File: config.mk
export PLATFORM = asap7
export DESIGN_NAME = cpu_sequencer
export DESIGN_NICKNAME = d
export VERILOG_FILES = /design/src/rtl/cpu_seq_pkg.sv /design/src/rtl/seq_watchdog.sv /design/src/rtl/cpu_sequencer.sv
export SDC_FILE = /design/constraint.sdc
export NUM_CORES = 1
export LEC_CHECK = 0
export BUFFER_PORTS_ARGS = -buffer_cell BUFx2_ASAP7_75t_R
export CAP_MARGIN = 10
export CORE_ASPECT_RATIO = 0.75
export CORE_MARGIN = 1
export CORE_UTILIZATION = 45
export CORNER = WC
export CTS_CLUSTER_SIZE = 28
export DETAILED_ROUTE_END_ITERATION = 8
export GPL_ROUTABILITY_DRIVEN = 0
export PLACE_DENSITY = 0.81
export SYNTH_ARGS = -nofsm -noshare
export SYNTH_HDL_FRONTEND = slang
export SYNTH_SLANG_ARGS = --single-unit
export TNS_END_PERCENT = 1
File: constraint.sdc
# times in ps, capacitances in fF
create_clock -name i_clk -period 956 [get_ports i_clk]
set_clock_uncertainty 15 [all_clocks]
set_input_delay 47.8 -clock i_clk [delete_from_list [all_inputs] [get_ports i_clk]]
set_output_delay 47.8 -clock i_clk [all_outputs]
set_load 2 [all_outputs]
File: src/rtl/cpu_seq_pkg.sv
// Shared types and constants for the CPU program sequencer.
package cpu_seq_pkg;

  typedef enum logic [2:0] {
    S_IDLE,
    S_FETCH,
    S_ISSUE,
    S_IMM,
    S_WAIT,
    S_HALTED,
    S_ERROR
  } state_t;

  localparam logic [2:0] OP_MVI    = 3'b001;
  localparam logic [8:0] HALT_WORD = 9'h1FF;

  // Instruction word fields: [8:6] opcode, [5:3] X, [2:0] Y
  localparam int OPC_MSB = 8;
  localparam int OPC_LSB = 6;
  localparam int X_MSB   = 5;
  localparam int X_LSB   = 3;
  localparam int Y_MSB   = 2;
  localparam int Y_LSB   = 0;

  function automatic logic [2:0] opcode_of(input logic [8:0] word);
    return word[OPC_MSB:OPC_LSB];
  endfunction

endpackage

File: src/rtl/seq_watchdog.sv
// Cycle watchdog for the sequencer: expires on the TIMEOUT-th consecutive enabled cycle.
module seq_watchdog #(
  parameter int TIMEOUT = 31
) (
  input  logic i_clk,
  input  logic i_rst_n,
  input  logic i_clear,
  input  logic i_enable,
  output logic o_expired
);

  localparam int CNT_W = $clog2(TIMEOUT + 1);

  logic [CNT_W-1:0] r_cnt;

  always_ff @(posedge i_clk or negedge i_rst_n) begin
    if (!i_rst_n) begin
      r_cnt <= '0;
    end else if (i_clear) begin
      r_cnt <= '0;
    end else if (i_enable && (r_cnt != CNT_W'(TIMEOUT))) begin
      r_cnt <= r_cnt + 1'b1;
    end
  end

  assign o_expired = i_enable && (r_cnt == CNT_W'(TIMEOUT - 1));

endmodule

File: src/rtl/cpu_sequencer.sv
// Program sequencer feeding DIN/run of the 9-bit CPU from a synchronous-read ROM.
// Optional Done watchdog enabled by defining CPU_SEQ_TIMEOUT_EN.
module cpu_sequencer
  import cpu_seq_pkg::*;
#(
  parameter int ADDR_W  = 6,
  parameter int TIMEOUT = 31
) (
  input  logic              i_clk,
  input  logic              i_rst_n,
  input  logic              i_start,
  input  logic              i_halt_req,
  output logic [ADDR_W-1:0] o_mem_addr,
  input  logic [8:0]        i_mem_rdata,
  output logic [8:0]        o_din,
  output logic              o_run,
  input  logic              i_done,
  output logic              o_busy,
  output logic              o_halted,
  output logic              o_error,
  output logic [ADDR_W-1:0] o_pc,
  output logic [15:0]       o_retired
);

  state_t              r_state;
  state_t              w_state_next;
  logic [ADDR_W-1:0]   r_pc;
  logic [ADDR_W-1:0]   w_pc_next;
  logic [15:0]         r_retired;
  logic [15:0]         w_retired_next;
  logic                r_is_mvi;
  logic                w_is_mvi_next;
  logic                r_busy;
  logic                r_halted;
  logic                w_retire;
  logic                w_expired;
  logic                w_in_exec;
  logic [ADDR_W:0]     w_step_sum;

  assign w_in_exec  = (r_state == S_IMM) || (r_state == S_WAIT);
  // Extra MSB catches the carry that marks running off the end of memory
  assign w_step_sum = {1'b0, r_pc} + (r_is_mvi ? (ADDR_W+1)'(2) : (ADDR_W+1)'(1));

`ifdef CPU_SEQ_TIMEOUT_EN
  logic r_error;

  seq_watchdog #(
    .TIMEOUT (TIMEOUT)
  ) u_watchdog (
    .i_clk     (i_clk),
    .i_rst_n   (i_rst_n),
    .i_clear   (!w_in_exec),
    .i_enable  (w_in_exec),
    .o_expired (w_expired)
  );

  always_ff @(posedge i_clk or negedge i_rst_n) begin
    if (!i_rst_n) begin
      r_error <= 1'b0;
    end else begin
      r_error <= (w_state_next == S_ERROR);
    end
  end

  assign o_error = r_error;
`else
  assign w_expired = 1'b0;
  assign o_error   = 1'b0;
`endif

  always_comb begin
    w_state_next   = r_state;
    w_pc_next      = r_pc;
    w_retired_next = r_retired;
    w_is_mvi_next  = r_is_mvi;
    w_retire       = 1'b0;
    o_mem_addr     = r_pc;
    o_din          = 9'd0;
    o_run          = 1'b0;

    case (r_state)
      S_IDLE, S_HALTED, S_ERROR: begin
        if (i_start) begin
          w_pc_next      = '0;
          w_retired_next = '0;
          w_state_next   = S_FETCH;
        end
      end
      S_FETCH: begin
        w_state_next = S_ISSUE;
      end
      S_ISSUE: begin
        if (i_mem_rdata == HALT_WORD) begin
          w_state_next = S_HALTED;
        end else begin
          o_din = i_mem_rdata;
          o_run = 1'b1;
          if (opcode_of(i_mem_rdata) == OP_MVI) begin
            o_mem_addr    = r_pc + 1'b1;
            w_is_mvi_next = 1'b1;
            w_state_next  = S_IMM;
          end else begin
            w_is_mvi_next = 1'b0;
            w_state_next  = S_WAIT;
          end
        end
      end
      S_IMM: begin
        o_din = i_mem_rdata;
        if (i_done) begin
          w_retire = 1'b1;
        end else if (w_expired) begin
          w_state_next = S_ERROR;
        end else begin
          w_state_next = S_WAIT;
        end
      end
      S_WAIT: begin
        if (i_done) begin
          w_retire = 1'b1;
        end else if (w_expired) begin
          w_state_next = S_ERROR;
        end
      end
      default: begin
        w_state_next = S_IDLE;
      end
    endcase

    if (w_retire) begin
      w_retired_next = (r_retired == 16'hFFFF) ? r_retired : r_retired + 16'd1;
      w_pc_next      = w_step_sum[ADDR_W-1:0];
      w_state_next   = (i_halt_req || w_step_sum[ADDR_W]) ? S_HALTED : S_FETCH;
    end
  end

  always_ff @(posedge i_clk or negedge i_rst_n) begin
    if (!i_rst_n) begin
      r_state   <= S_IDLE;
      r_pc      <= '0;
      r_retired <= '0;
      r_is_mvi  <= 1'b0;
      r_busy    <= 1'b0;
      r_halted  <= 1'b0;
    end else begin
      r_state   <= w_state_next;
      r_pc      <= w_pc_next;
      r_retired <= w_retired_next;
      r_is_mvi  <= w_is_mvi_next;
      r_busy    <= (w_state_next != S_IDLE) && (w_state_next != S_HALTED) &&
                   (w_state_next != S_ERROR);
      r_halted  <= (w_state_next == S_HALTED);
    end
  end

  assign o_busy    = r_busy;
  assign o_halted  = r_halted;
  assign o_pc      = r_pc;
  assign o_retired = r_retired;

endmodule
Word level (Yosys, flattened, before mapping)
Index checks and enable logic that the tools add are counted.
{ "totals": {"output_inout_bits": 41, "register_bits": 28} }
{ "op_classes": {"muxes": 25, "reduce_logical": 12, "n_eq_ne": 13, "n_bitwise": 1, "n_addsub": 3} }
{ "ops": {"columns": ["operator", "n"], "rows": [
  ["16-bit 2-to-1 mux", 4],
  ["6-bit 2-to-1 mux", 6],
  ["3-bit 2-to-1 mux", 6],
  ["9-bit case mux with 2 select lines", 1],
  ["16-bit by 1-bit adder with 16-bit output (second input constant)", 1],
  ["16-bit equality test (second input constant)", 1],
  ["3-bit case mux with 5 select lines", 1],
  ["3-bit equality test (second input constant)", 4],
  ["9-bit equality test (second input constant)", 1],
  ["9-bit 2-to-1 mux", 1],
  ["6-bit by 2-bit adder with 7-bit output", 1],
  ["6-bit by 1-bit adder with 6-bit output (second input constant)", 1],
  ["3-bit by 1-bit equality test with 1-bit output (second input constant)", 2],
  ["3-bit by 2-bit equality test with 1-bit output (second input constant)", 2],
  ["3-bit inequality test (second input constant)", 2],
  ["1-bit 2-to-1 mux", 5],
  ["2-bit AND reduction", 2],
  ["2-bit nonzero test", 2],
  ["3-bit zero test", 1],
  ["3-bit AND reduction", 1],
  ["3-bit nonzero test", 1],
  ["3-bit OR reduction", 1],
  ["1-bit logical AND", 2],
  ["2-bit 2-to-1 mux", 1],
  ["other kinds (4)", 4]
]} }

Logic depth before layout (Yosys ltp)
Gate-level depths: netlist (run 1).
{ "logic_depth": {"depth_word": 8, "depth_mapped": 9} }

Least setup slack after synthesis (run 1)
No wires, ideal clock.
{ "synth_timing": {"path_type": "register to register", "from": "reg r_retired[0], in the netlist o_retired[0]", "to": "reg r_retired[2], in the netlist o_retired[2]", "setup_slack_ps": 366.9, "arrival_time_ps": 541.7, "stages_incl_launch_ff": 8, "required_ps": 908.5, "setup_time_ps": 32.5, "cell_sequence": "DFFASRHQNx1 -> OR5x2 -> OR4x1 -> OR5x1 -> OAI21x1 -> BUFx6f -> OA211x2 -> BUFx6f"} }
{ "synth_via": {"elab_chain_cells": 3, "elab_cells_between_ends": 6, "classes_between": "add/sub: 1; eq/ne: 2; mux: 2; reduce/logical: 1"} }
{ "synth_lines": {"columns": ["item", "line_no", "text"], "rows": [
  ["start: declaration", "cpu_sequencer.sv:29", "logic [15:0] r_retired;"],
  ["start signal: assignment", "cpu_sequencer.sv:148", "r_retired <= w_retired_next;"],
  ["16-bit by 1-bit adder with 16-bit output / 16-bit equality test (equally long branches)", "cpu_sequencer.sv:131", "w_retired_next = (r_retired == 16'hFFFF) ? r_retired : r_retired + 16'd1;"],
  ["16-bit 2-to-1 mux / 2-bit inequality test (equally long branches)", null, null],
  ["16-bit 2-to-1 mux / 3-bit AND reduction (equally long branches)", null, null]
]} }
Parallel ways exist; a longest one is shown, timed or not. The select of a mux whose other input is x is not followed.
A chain may end at the register's enable or synchronous reset.

Final worst setup path (run 1)
{ "layout_timing": {"from": "reg r_retired[0], in the netlist o_retired[0]", "to": "reg r_retired[4], in the netlist o_retired[4]"} }
The elaborated chain is that of the path after synthesis.

==> results by group, run 1 <==
Layout
  • Nets: 309
  • Syn-to-layout area delta: 19.79%
  • Diode count: 0
  • Fillers: 343
  • Layout cell share with drive strength beyond 1: 0.3776

Yosys
  • Yosys top cell by area: DFFASRHQNx1
  • Synthesized instance count: 222
  • Mapped Area: 28.43 um^2
  • Cell variety after synth: 33
  • Synth top area cells: DFFASRHQNx1 (37%), AND2x2 (5.2%), INVx1 (5.2%)
  • Synthesized area per cell: between 0.1 and 0.15 um^2
  • Sequential fraction of the synthesis area: 0.3733
  • Count leader, synth: INVx1
  • #FFs+latches synth: 28
  • Asr flop ratio synth: 1.000
  • Synth cell count leaders: INVx1 (34), DFFASRHQNx1 (28), AND2x2 (17), OR3x1 (17), AO21x1 (16)
  • Ys Warns: 1
  • Synth Flop Type: DFFASRHQNx1
  • Top cell type's share of synthesized area: 0.3733

CTS
  • H-Tree Depth: 1
  • Clock sinks: 28
  • Post-CTS Setup Inserts: 0
  • CTS tree: done
  • Root Buffer: BUFx2
  • Clock latency on the worst-skew pair: around 80 ps
  • CTS Buf Count: 3
  • CTS clk-pin slew, worst paths: 72 ps
  • Max clock buf depth: 2

STA
  • Final Hold Vio Count: 0
  • Achievable Freq: between 1.5 and 2 GHz
  • Final setup violation count: 0
  • Slew headroom: 0.3735
  • Fin crit period: 650.5 ps
  • Pins Over Slew Limit: 0
  • Unrepaired setup endpoints after global routing: no
  • Final period util: 0.6805
  • WHS: 6.484 ps
  • Worst Max-Slew Pin Slew: 200.5 ps
  • Final setup TNS: 0 ps

Worst setup path
  • WP data required: between 900 and 1000 ps
  • Reg2Reg Depth: 6
  • Crit Path Max Fanout: 15
  • Worst setup EP type: flip-flop
  • Worst R2R Start: o_retired[0]
  • CP Launch Point: o_retired[0]
  • R2r setup slk: 305 ps
  • Reg2reg end: o_retired[4]
  • Critical path class: flip-flop to flip-flop
  • Worst setup endpoint: o_retired[4]
  • Worst Setup Start Kind: flip-flop
  • Arr. time, crit path: 691 ps

Power
  • P per Cell Area: 3578 mW/mm^2
  • Combinational Power Share: 0.583
  • Leakage: 386.6 nW
  • Sw frac: 0.4620
  • Flop pwr share: 0.325
  • Pint: 65.17 uW
  • Switching Power: 56.29 uW
  • Peak supply drop: 0.001103 V
  • Clock Power Share: 0.092

Routing
  • Initial drt markers: between 50 and 60
  • DRC viols: 0
  • Average via count per standard cell: roughly 6.4
  • Routed length per instance: 1.584 um
  • Drt pass-1 iters: 3
  • Vias: between 2000 and 2500
  • Antenna-violating nets left: 0
  • Total Wirelength: 545 um

Outcome
  • Status: completed

Floorplan
  • Die area: between 90 and 100 um^2
  • Die width: about 11 um
  • # IOs: 55
  • FP Rows: 25
  • Starting Density: 0.4615
  • DIE HEIGHT: 8.884 um
  • Core Box Area: 61.60 um^2

Global route
  • Largest net degree at the start of global routing: 21
  • Global-route wire length before repair: around 890 um
  • Vias in the first global route: 1983
  • Total track usage: 0.06881
  • Grt ovf: 0

Hold path
  • Hold Crit Class: primary input to asynchronous set/reset pin

Place
  • I/O Buffers: 53
  • Detail Placement HPWL: roughly 430 um

Flow run
  • Max cap viols: 0
## placed cells by master, fill, tap and decap left out, types with 5 or more instances in the layout
cell type	count
OR4x1	8
OA211x2	5
AO21x1	16
OR3x1	17
AND2x2	17
AND3x1	8
INVx1	34
OA21x2	7
AOI21x1	5
DFFASRHQNx1	28
TIEHIx1	28
XNOR2x2	7
NAND2x1	10
BUFx2	62
OAI21x1	12
## cell families (layout without fill, tap and decap cells)
logic type | Yosys count | count (layout) | share of synthesized area
compound gates | 54 | 54 | 0.2118
simple gates | 77 | 77 | 0.2533
xor+xnor | 8 | 8 | 0.04513
fa+ha+maj | 1 | 1 | 0.004615
other cells | 2 | 29 | 0.003077
buf+inv | 52 | 97 | 0.1087
flops | 28 | 28 | 0.3733
## metrics by stage
stage / power, mW / cell area, um^2 / util / std cells / worst slack [ps]
after CTS: 0.1221 / 34.06 / 0.5529 / 344 / 308.5
final: 0.1219 / 34.06 / 0.5529 / 344 / 305.5
after global routing: 0.1274 / 34.06 / 0.5529 / 344 / 289.2
after detailed placement: 0.1109 / 33.33 / 0.5411 / 334 / 321.4
after global placement: 0.1100 / 33.33 / 0.5411 / 334 / 328.7
after floorplan: 0.1041 / 29.61 / - / 249 / 366.9
## per-layer routing
metal / vias up / GRT usage / share of wire / routed length [um]
M7: - / 0 / 0 / 0
M6: 0 / 0 / 0 / 0
M5: 0 / 0.02121 / 0.050 / 27
M4: 34 / 0.02046 / 0.094 / 51
M3: 145 / 0.1291 / 0.45 / 247
M2: 1157 / 0.1653 / 0.40 / 218
M1: 857 / - / - / -
## layout make-up
cell class	instances	area, um^2	area share
multi-input cells	140	14.64	0.4298
clock inverters	1	0.07290	0.002140
inverters	34	1.487	0.04366
well taps	50	1.458	0.04281
flip-flops and latches	28	10.61	0.3116
repair buffers	59	4.301	0.1263
clock buffers	3	0.2187	0.006421
tie cells	29	1.268	0.03724
## repair_timing
item	in CTS	in global routing
hold buffers	6	0
hold endpoints to repair	30	0
resized for setup	0	0
## power groups by stage
stage	Clock [mW]	Combinational [mW]	Sequential (mW)
6_report	0.0112	0.0711	0.0395
2_1_floorplan	0	0.0713	0.0328
3_5_place_dp	0	0.0709	0.0400
5_1_grt	0.0121	0.0750	0.0403
4_1_cts	0.0114	0.0714	0.0393
3_3_place_gp	0	0.0703	0.0397
## worst min-delay path by stage
stage | start | end | slack (ps) | cells past startpoint
6_report | i_rst_n | o_retired[11] | 6 | 4
5_1_grt | i_rst_n | o_retired[11] | 6 | 4
4_1_cts | i_rst_n | o_retired[11] | 5 | 4
3_5_place_dp | i_start | o_retired[15] | 67 | 2
3_3_place_gp | i_start | o_retired[15] | 66 | 2
2_1_floorplan | i_rst_n | o_busy | 5 | 0
## flip-flops by register name (all words and copies together), names as in the netlist
register	cells
o_pc	6
r_state	3
o_halted	1
o_busy	1
r_is_mvi	1
o_retired	16
## worst max-delay path: stages (launching register included)
cell and delay (ps):
DFFASRHQNx1 132, OR5x2 112, OR4x1 83, OR5x1 94, OAI21x1 98, OR3x1 54
AND3x1 36
Note: power is estimated with default switching activity, not from simulation.
==> run 2: changes to the inputs <==
--- a/config.mk
+++ b/config.mk
@@ -5,6 +5,7 @@
 export SDC_FILE = /design/constraint.sdc
 export NUM_CORES = 1
 export LEC_CHECK = 0
+export ABC_AREA = 1
 export BUFFER_PORTS_ARGS = -buffer_cell BUFx2_ASAP7_75t_R
 export CAP_MARGIN = 10
 export CORE_ASPECT_RATIO = 0.75
@@ -14,7 +15,7 @@
 export CTS_CLUSTER_SIZE = 28
 export DETAILED_ROUTE_END_ITERATION = 8
 export GPL_ROUTABILITY_DRIVEN = 0
-export PLACE_DENSITY = 0.81
+export PLACE_DENSITY = 0.8
 export SYNTH_ARGS = -nofsm -noshare
 export SYNTH_HDL_FRONTEND = slang
 export SYNTH_SLANG_ARGS = --single-unit
==> constraint.sdc (replaced) <==
# times in ps, capacitances in fF
create_clock -name i_clk -period 620 [get_ports i_clk]
set_clock_uncertainty 15 [all_clocks]
set_input_delay 31 -clock i_clk [delete_from_list [all_inputs] [get_ports i_clk]]
set_output_delay 31 -clock i_clk [all_outputs]
set_load 2 [all_outputs]
==> run 2 against run 1 <==
  * Synthesized cell count increased by 16%
  * Die area up 11%
  * Largest power group unchanged
  * Power up 54%
  * Largest cell class unchanged
  * Cell count grew 15%
==> results by group, run 2 <==
Outcome
  • Status: completed

Global route
  • Global-route wire length before repair: 977 um (+9.3%)
  • Total track usage: 0.06726 (-0.001553)
  • Grt ovf: 0 (unchanged)
  • Vias in the first global route: 2255 (+14%)
  • Largest net degree at the start of global routing: 29 (+38%)

Floorplan
  • Core Box Area: 68.23 um^2 (+11%)
  • Die area: 110.0 um^2 (+11%)
  • # IOs: 55 (unchanged)
  • Die width: 11.78 um (+5.4%)
  • FP Rows: 26 (+4.0%)
  • DIE HEIGHT: 9.337 um (+5.1%)
  • Starting Density: 0.4733 (+0.01176)

Layout
  • Cell Count, Final, Fillers Out: 395 (+15%)
  • Diode count: 0 (unchanged)
  • Nets: 358 (+16%)
  • Fillers: 380 (+11%)
  • Commonest cells after routing, fill and taps aside: BUFx2 (67), INVx1 (46), NOR2x1 (36), DFFASRHQNx1 (28), TIEHIx1 (28)
  • Commonest non-fill, non-tap cell in the layout: BUFx2
  • Layout cell share with drive strength beyond 1: 0.2915 (-0.08601)
  • Max reg flops: 16 (unchanged)
  • Final core occ: 0.5741 (+0.02125)
  • Syn-to-layout area delta: 21.31%

Routing
  • Vias: 2349 (+7.1%)
  • Initial drt markers: 48 (-11%)
  • DRC viols: 0 (unchanged)
  • Total Wirelength: 591 um (+8.4%)
  • Antenna-violating nets left: 0 (unchanged)
  • Routed length per instance: 1.496 um (-5.6%)
  • Average via count per standard cell: 5.947 (-6.7%)
  • Drt pass-1 iters: 2 (-1)

Power
  • Pint: 90.39 uW (+39%)
  • Clock Power Share: 0.108 (+0.016)
  • Flop pwr share: 0.234 (-0.091)
  • Leakage: 434.9 nW (+12%)
  • Switching Power: 97.43 uW (+73%)
  • Peak supply drop: 0.001828 V (+66%)
  • Sw frac: 0.5175 (+0.05557)
  • Combinational Power Share: 0.659 (+0.076)
  • P per Cell Area: 4805 mW/mm^2 (+34%)

Worst setup path
  • WP data required: 574 ps (-422 ps)
  • Most used cell, CP: NOR2x1
  • Critical path class: flip-flop to output pin
  • Arr. time, crit path: 525 ps (-166 ps)
  • CP Cell Sequence: INVx3, NAND3x1, NOR2x1, NAND2x1, NOR2x1, AND3x1, XOR2x2, BUFx2
  • Worst setup EP type: output pin
  • Critical Path Max Stage Delay: 112 ps (-20 ps)
  • Crit Path Max Fanout: 5 (-10)
  • Worst Setup Start Kind: flip-flop
  • CP max-delay cell: DFFASRHQNx1

STA
  • Achievable Freq: 1.750 GHz
  • Final period util: 0.9214
  • Slew headroom: 0.4018 (+0.02829)
  • WHS: 5.274 ps (-1.210 ps)
  • Final Hold Vio Count: 0 (unchanged)
  • Worst Max-Slew Pin Slew: 191.4 ps (-9.054 ps)
  • Final setup TNS: 0 ps (unchanged)
  • Fin crit period: 571.3 ps
  • Pins Over Slew Limit: 0 (unchanged)
  • Final setup violation count: 0 (unchanged)
  • Unrepaired setup endpoints after global routing: no

Yosys
  • Synthesized instance count: 257 (+16%)
  • XOR/XNOR share of the synthesized area: 0.06456 (+0.01943)
  • Adder-cell area share of the yosys netlist: 0 (-0.004615)
  • Count leader, synth: INVx1
  • Synth top area cells: DFFASRHQNx1 (33%), NOR2x1 (9.8%), OAI21x1 (7.2%)
  • Top cell type's share of synthesized area: 0.3287 (-0.04467)
  • Cell variety after synth: 28 (-15%)
  • Post-synthesis simple-gate area fraction: 0.2903 (+0.03696)
  • Synth Flop Type: DFFASRHQNx1
  • Sequential fraction of the synthesis area: 0.3287 (-0.04467)
  • Asr flop ratio synth: 1.000 (unchanged)
  • Mapped Area: 32.30 um^2 (+14%)
  • Largest family of logic cells by synthesized area: simple AND/OR/NAND/NOR gates
  • #FFs+latches synth: 28 (unchanged)
  • Synthesized area per cell: 0.1257 um^2 (-1.9%)
  • Compound-Gate Fraction of Synth Area: 0.2126 (+0.0008462)
  • Ys Warns: 1 (unchanged)
  • Synth cell count leaders: INVx1 (46), NOR2x1 (36), DFFASRHQNx1 (28), NAND2x1 (23), OAI21x1 (20)
  • Yosys top cell by area: DFFASRHQNx1

CTS
  • Clock latency on the worst-skew pair: 79 ps (about the same)
  • H-Tree Depth: 1 (unchanged)
  • CTS clk-pin slew, worst paths: 69 ps (-4 ps)
  • Clock sinks: 28 (unchanged)
  • Max clock buf depth: 2 (unchanged)
  • Root Buffer: BUFx2
  • CTS Buf Count: 3 (unchanged)
  • CTS tree: done
  • # resized after CTS: 0 (unchanged)

Hold path
  • Hold Crit Class: primary input to asynchronous set/reset pin

Place
  • I/O Buffers: 53 (unchanged)
  • Placed cell count: 383 (+15%)
  • Detail Placement HPWL: 489.6 um (+14%)

Flow run
  • Max cap viols: 0 (unchanged)
[run 2: power by group through the flow]
stage | logic, mW | registers (mW) | clock network (mW)
after floorplan | 0.107 | 0.0428 | 0
after global placement | 0.116 | 0.0488 | 0
after detailed placement | 0.117 | 0.0492 | 0
after CTS | 0.125 | 0.0441 | 0.0208
after global routing | 0.130 | 0.0445 | 0.0218
final | 0.124 | 0.0440 | 0.0203
[run 2: per-layer routing]
metal,routed length (um),track usage,vias up
M1,-,-,944
M2,243,0.1550,1264
M3,276,0.1310,102
M4,39,0.01769,39
M5,33,0.02449,0
M6,0,0,0
M7,0,0,-
[run 2: cells by family (layout without fill, tap and decap cells)]
group | after synthesis | count (layout)
buffers and inverters | 60 | 119
XOR/XNOR | 13 | 13
flip-flops | 28 | 28
other | 2 | 29
AO/OA/AOI/OAI | 60 | 60
AND/OR/NAND/NOR | 94 | 94
[run 2: worst paths after layout]
check	cells after the start	end	slack, ps	start
setup / recovery	8	o_mem_addr[4]	49	r_state[1]
hold / removal	3	o_retired[11]	5	i_rst_n
setup reg to reg	9	o_retired[5]	56	r_state[2]
hold reg to reg	1	o_retired[9]	65	o_retired[9]
max in group asynchronous	3	o_pc[0]	536	i_rst_n
min in group i_clk	5	o_pc[1]	16	i_start
[run 2: final cells by class]
cell class                      count  area, um^2  share of cell area
Multi-Input combinational cell    167       18.33              0.4678
Timing Repair Buffer               64       4.666              0.1191
Inverter                           51       2.391             0.06103
Sequential cell                    28       10.61              0.2709
Tap cell                           52       1.516             0.03870
Tie cell                           29       1.268             0.03238
Clock buffer                        4      0.3937             0.01005
[run 2: worst max-delay path, delay by kind of cell (launching register included)]
family,cells,cell delay (ps)
simple gates,5,224
flops,1,112
buf+inv,2,61
xor+xnor,1,51
[run 2: metrics by stage]
stage / setup slack (ps) / area, um^2 / power [mW]
after floorplan: 164.6 / 33.48 / 0.1497
after global placement: 53.57 / 38.20 / 0.1650
after detailed placement: 45.82 / 38.20 / 0.1663
after CTS: 41.74 / 39.18 / 0.1894
after global routing: 19.58 / 39.18 / 0.1966
final: 48.71 / 39.18 / 0.1883
[run 2: what timing repair did]
action | 4_1_cts | 5_1_grt
endpoints found under the setup margin | 1 | 0
setup buffers | 2 | 0
hold endpoints to repair | 32 | 0
hold buffers | 6 | 0
==> run 3: changes to the inputs <==
--- a/config.mk
+++ b/config.mk
@@ -15,7 +15,7 @@
 export CTS_CLUSTER_SIZE = 28
 export DETAILED_ROUTE_END_ITERATION = 8
 export GPL_ROUTABILITY_DRIVEN = 0
-export PLACE_DENSITY = 0.8
+export PLACE_DENSITY = 0.71
 export SYNTH_ARGS = -nofsm -noshare
 export SYNTH_HDL_FRONTEND = slang
 export SYNTH_SLANG_ARGS = --single-unit
==> run 3 against run 2 <==
  * Power increased by 0.19%
  * Global-route usage hardly changed
  * Sequential share of layout area is 0.11 points lower
  * Clock-buffer cell count is the same
  * Core utilization rose by 0.24 points
  * Register-to-register slack better by 9 ps
  * Sequential power rose by 1%
  * Via count rose by 2.1%
  * Combinational power about the same
  * Worst hold slack worse by 3.2 ps
  * Sequential cell count unchanged
  * Critical path type unchanged
  * Critical endpoint is now o_din[1]
==> results by group, run 3 (same netlist as run 2, synthesis figures left out) <==
Global route
  • Grt ovf: 0 (unchanged)
  • Global-route wire length before repair: 996 um (+1.9%)
  • Total track usage: 0.06762 (+0.0003595)
  • Vias in the first global route: 2238 (-0.75%)
  • Largest net degree at the start of global routing: 29 (unchanged)

Routing
  • WL M2: 238 um (-2.1%)
  • Drt pass-1 iters: 3 (+1)
  • M4 wire len: 60 um (+54%)
  • M3 Routed Length: 262 um (-5.1%)
  • DRC viols: 0 (unchanged)
  • Initial drt markers: 35 (-27%)
  • Average via count per standard cell: 6.040 (+1.6%)
  • Antenna-violating nets left: 0 (unchanged)
  • Routed length per instance: 1.486 um (-0.67%)
  • Total Wirelength: 590 um (-0.17%)
  • Vias: 2398 (+2.1%)

STA
  • Unrepaired setup endpoints after global routing: no
  • Worst Max-Slew Pin Slew: 188.8 ps (-2.609 ps)
  • Final setup TNS: 0 ps (unchanged)
  • Final setup violation count: 0 (unchanged)
  • Achievable Freq: 1.727 GHz (-1.3%)
  • Final worst slack: 41.05 ps (-7.652 ps)
  • Slew headroom: 0.4099 (+0.008152)
  • Final Hold Vio Count: 0 (unchanged)
  • WHS: 2.050 ps (-3.224 ps)
  • Fin crit period: 578.9 ps (+7.652 ps)
  • Final period util: 0.9338 (+0.01234)
  • Pins Over Slew Limit: 0 (unchanged)

Worst setup path
  • Arr. time, crit path: 533 ps (+8 ps)
  • WP data required: 574 ps (about the same)
  • Reg2Reg Depth: 9 (unchanged)
  • Worst R2R Start: r_state[2]
  • Worst Setup Start Kind: flip-flop
  • Reg2reg end: o_retired[7]
  • Crit Path Max Fanout: 9 (+4)
  • R2r setup slk: 65 ps (+9 ps)
  • Worst setup EP type: output pin
  • Critical path class: flip-flop to output pin

Hold path
  • HP Start: i_done
  • Hold depth: 5
  • Sink of the worst hold path: o_retired[1]
  • Hold Crit Class: primary input to flip-flop

Power
  • Leakage: 437.5 nW (+0.61%)
  • P per Cell Area: 4795 mW/mm^2 (-0.22%)
  • Peak supply drop: 0.001626 V (-11%)
  • Switching Power: 96.57 uW (-0.89%)
  • Combinational Power Share: 0.659 (about the same)
  • Sw frac: 0.5120 (-0.005531)
  • Flop pwr share: 0.236 (+0.002)
  • Clock Power Share: 0.105 (-0.003)
  • Pint: 91.60 uW (+1.3%)

Layout
  • Fillers: 381 (+0.26%)
  • Layout cell share with drive strength beyond 1: 0.2957 (+0.004107)
  • Commonest cells after routing, fill and taps aside: BUFx2 (68), INVx1 (46), NOR2x1 (36), DFFASRHQNx1 (28), TIEHIx1 (28)
  • Nets: 360 (+0.56%)
  • Diode count: 0 (unchanged)
  • Syn-to-layout area delta: 21.80%
  • Commonest non-fill, non-tap cell in the layout: BUFx2
  • Max reg flops: 16 (unchanged)

CTS
  • Root Buffer: BUFx2
  • CTS Buf Count: 3 (unchanged)
  • # resized after CTS: 0 (unchanged)
  • Max clock buf depth: 2 (unchanged)
  • H-Tree Depth: 1 (unchanged)
  • CTS tree: done
  • Clock sinks: 28 (unchanged)
  • CTS clk-pin slew, worst paths: 68 ps (about the same)
  • Clock latency on the worst-skew pair: 75 ps (-3 ps)

Place
  • I/O Buffers: 53 (unchanged)
  • Detail Placement HPWL: 496.6 um (+1.4%)
  • Dpl ws: 68.36 ps (+22.54 ps)

Floorplan
  • Starting Density: 0.4733 (unchanged)
  • # IOs: 55 (unchanged)
  • Core Box Area: 68.23 um^2 (unchanged)
  • Die area: 110.0 um^2 (unchanged)
  • DIE HEIGHT: 9.337 um (unchanged)
  • FP Rows: 26 (unchanged)
  • Die width: 11.78 um (unchanged)

Flow run
  • Max cap viols: 0 (unchanged)

Outcome
  • Status: completed
==> run 3: per-stage QoR <==
step	util	power, mW	cells	cell area [um^2]
final	0.5765	0.1886	397	39.34
after detailed placement	0.5620	0.1670	385	38.35
after global routing	0.5765	0.1982	397	39.34
after CTS	0.5752	0.1891	396	39.25
after floorplan	-	0.1497	284	33.48
after global placement	0.5620	0.1665	385	38.35
==> run 3: per-layer routing <==
layer	part of all wire	track usage	vias up
M2	0.40	0.1667	1274
M6	0	0	0
M1	-	-	948
M7	0	0	-
M5	0.049	0.01799	0
M4	0.10	0.02322	38
M3	0.44	0.1230	138
==> run 3: power by group through the flow <==
stage / registers, mW / clock network (mW) / logic (mW)
after floorplan: 0.0428 / 0 / 0.107
after global placement: 0.0480 / 0 / 0.119
after detailed placement: 0.0482 / 0 / 0.119
after CTS: 0.0454 / 0.0204 / 0.123
after global routing: 0.0452 / 0.0212 / 0.132
final: 0.0446 / 0.0198 / 0.124
==> run 3: repair_timing <==
action | 4_1_cts | 5_1_grt
setup buffers | 1 | 1
setup endpoints to repair | 1 | 1
hold buffers | 6 | 0
endpoints found under the hold margin | 32 | 0
==> run 3: worst max path at each step <==
| stage | startpoint | end | slack (ps) | depth (start not counted) |
|---|---|---|---|---|
| floorplan | o_retired[1] | o_retired[4] | 165 | 7 |
| global placement | r_state[2] | o_retired[4] | 81 | 8 |
| detailed placement | r_state[2] | o_retired[1] | 68 | 8 |
| CTS | r_state[0] | o_mem_addr[4] | 13 | 7 |
| global route | r_state[0] | o_mem_addr[4] | 16 | 7 |
| finish | r_state[0] | o_din[1] | 41 | 8 |
==> run 3: worst max-delay path: stages, from the launching register on <==
cell,delay [ps]
DFFASRHQNx1,129
BUFx3,48
BUFx2,39
NAND2x1,32
NOR2x1,28
AND2x2,42
INVx1,68
AOI21x1,30
BUFx2,41
==> run 3: area by class of cell <==
cell class,instances,area [um^2],share of cell area
tie,29,1.268,0.03225
clock buffer,4,0.3937,0.01001
sequential,28,10.61,0.2698
tap,52,1.516,0.03855
inverter,51,2.391,0.06079
multi-input combinational,167,18.33,0.4659
timing repair buffer,66,4.826,0.1227
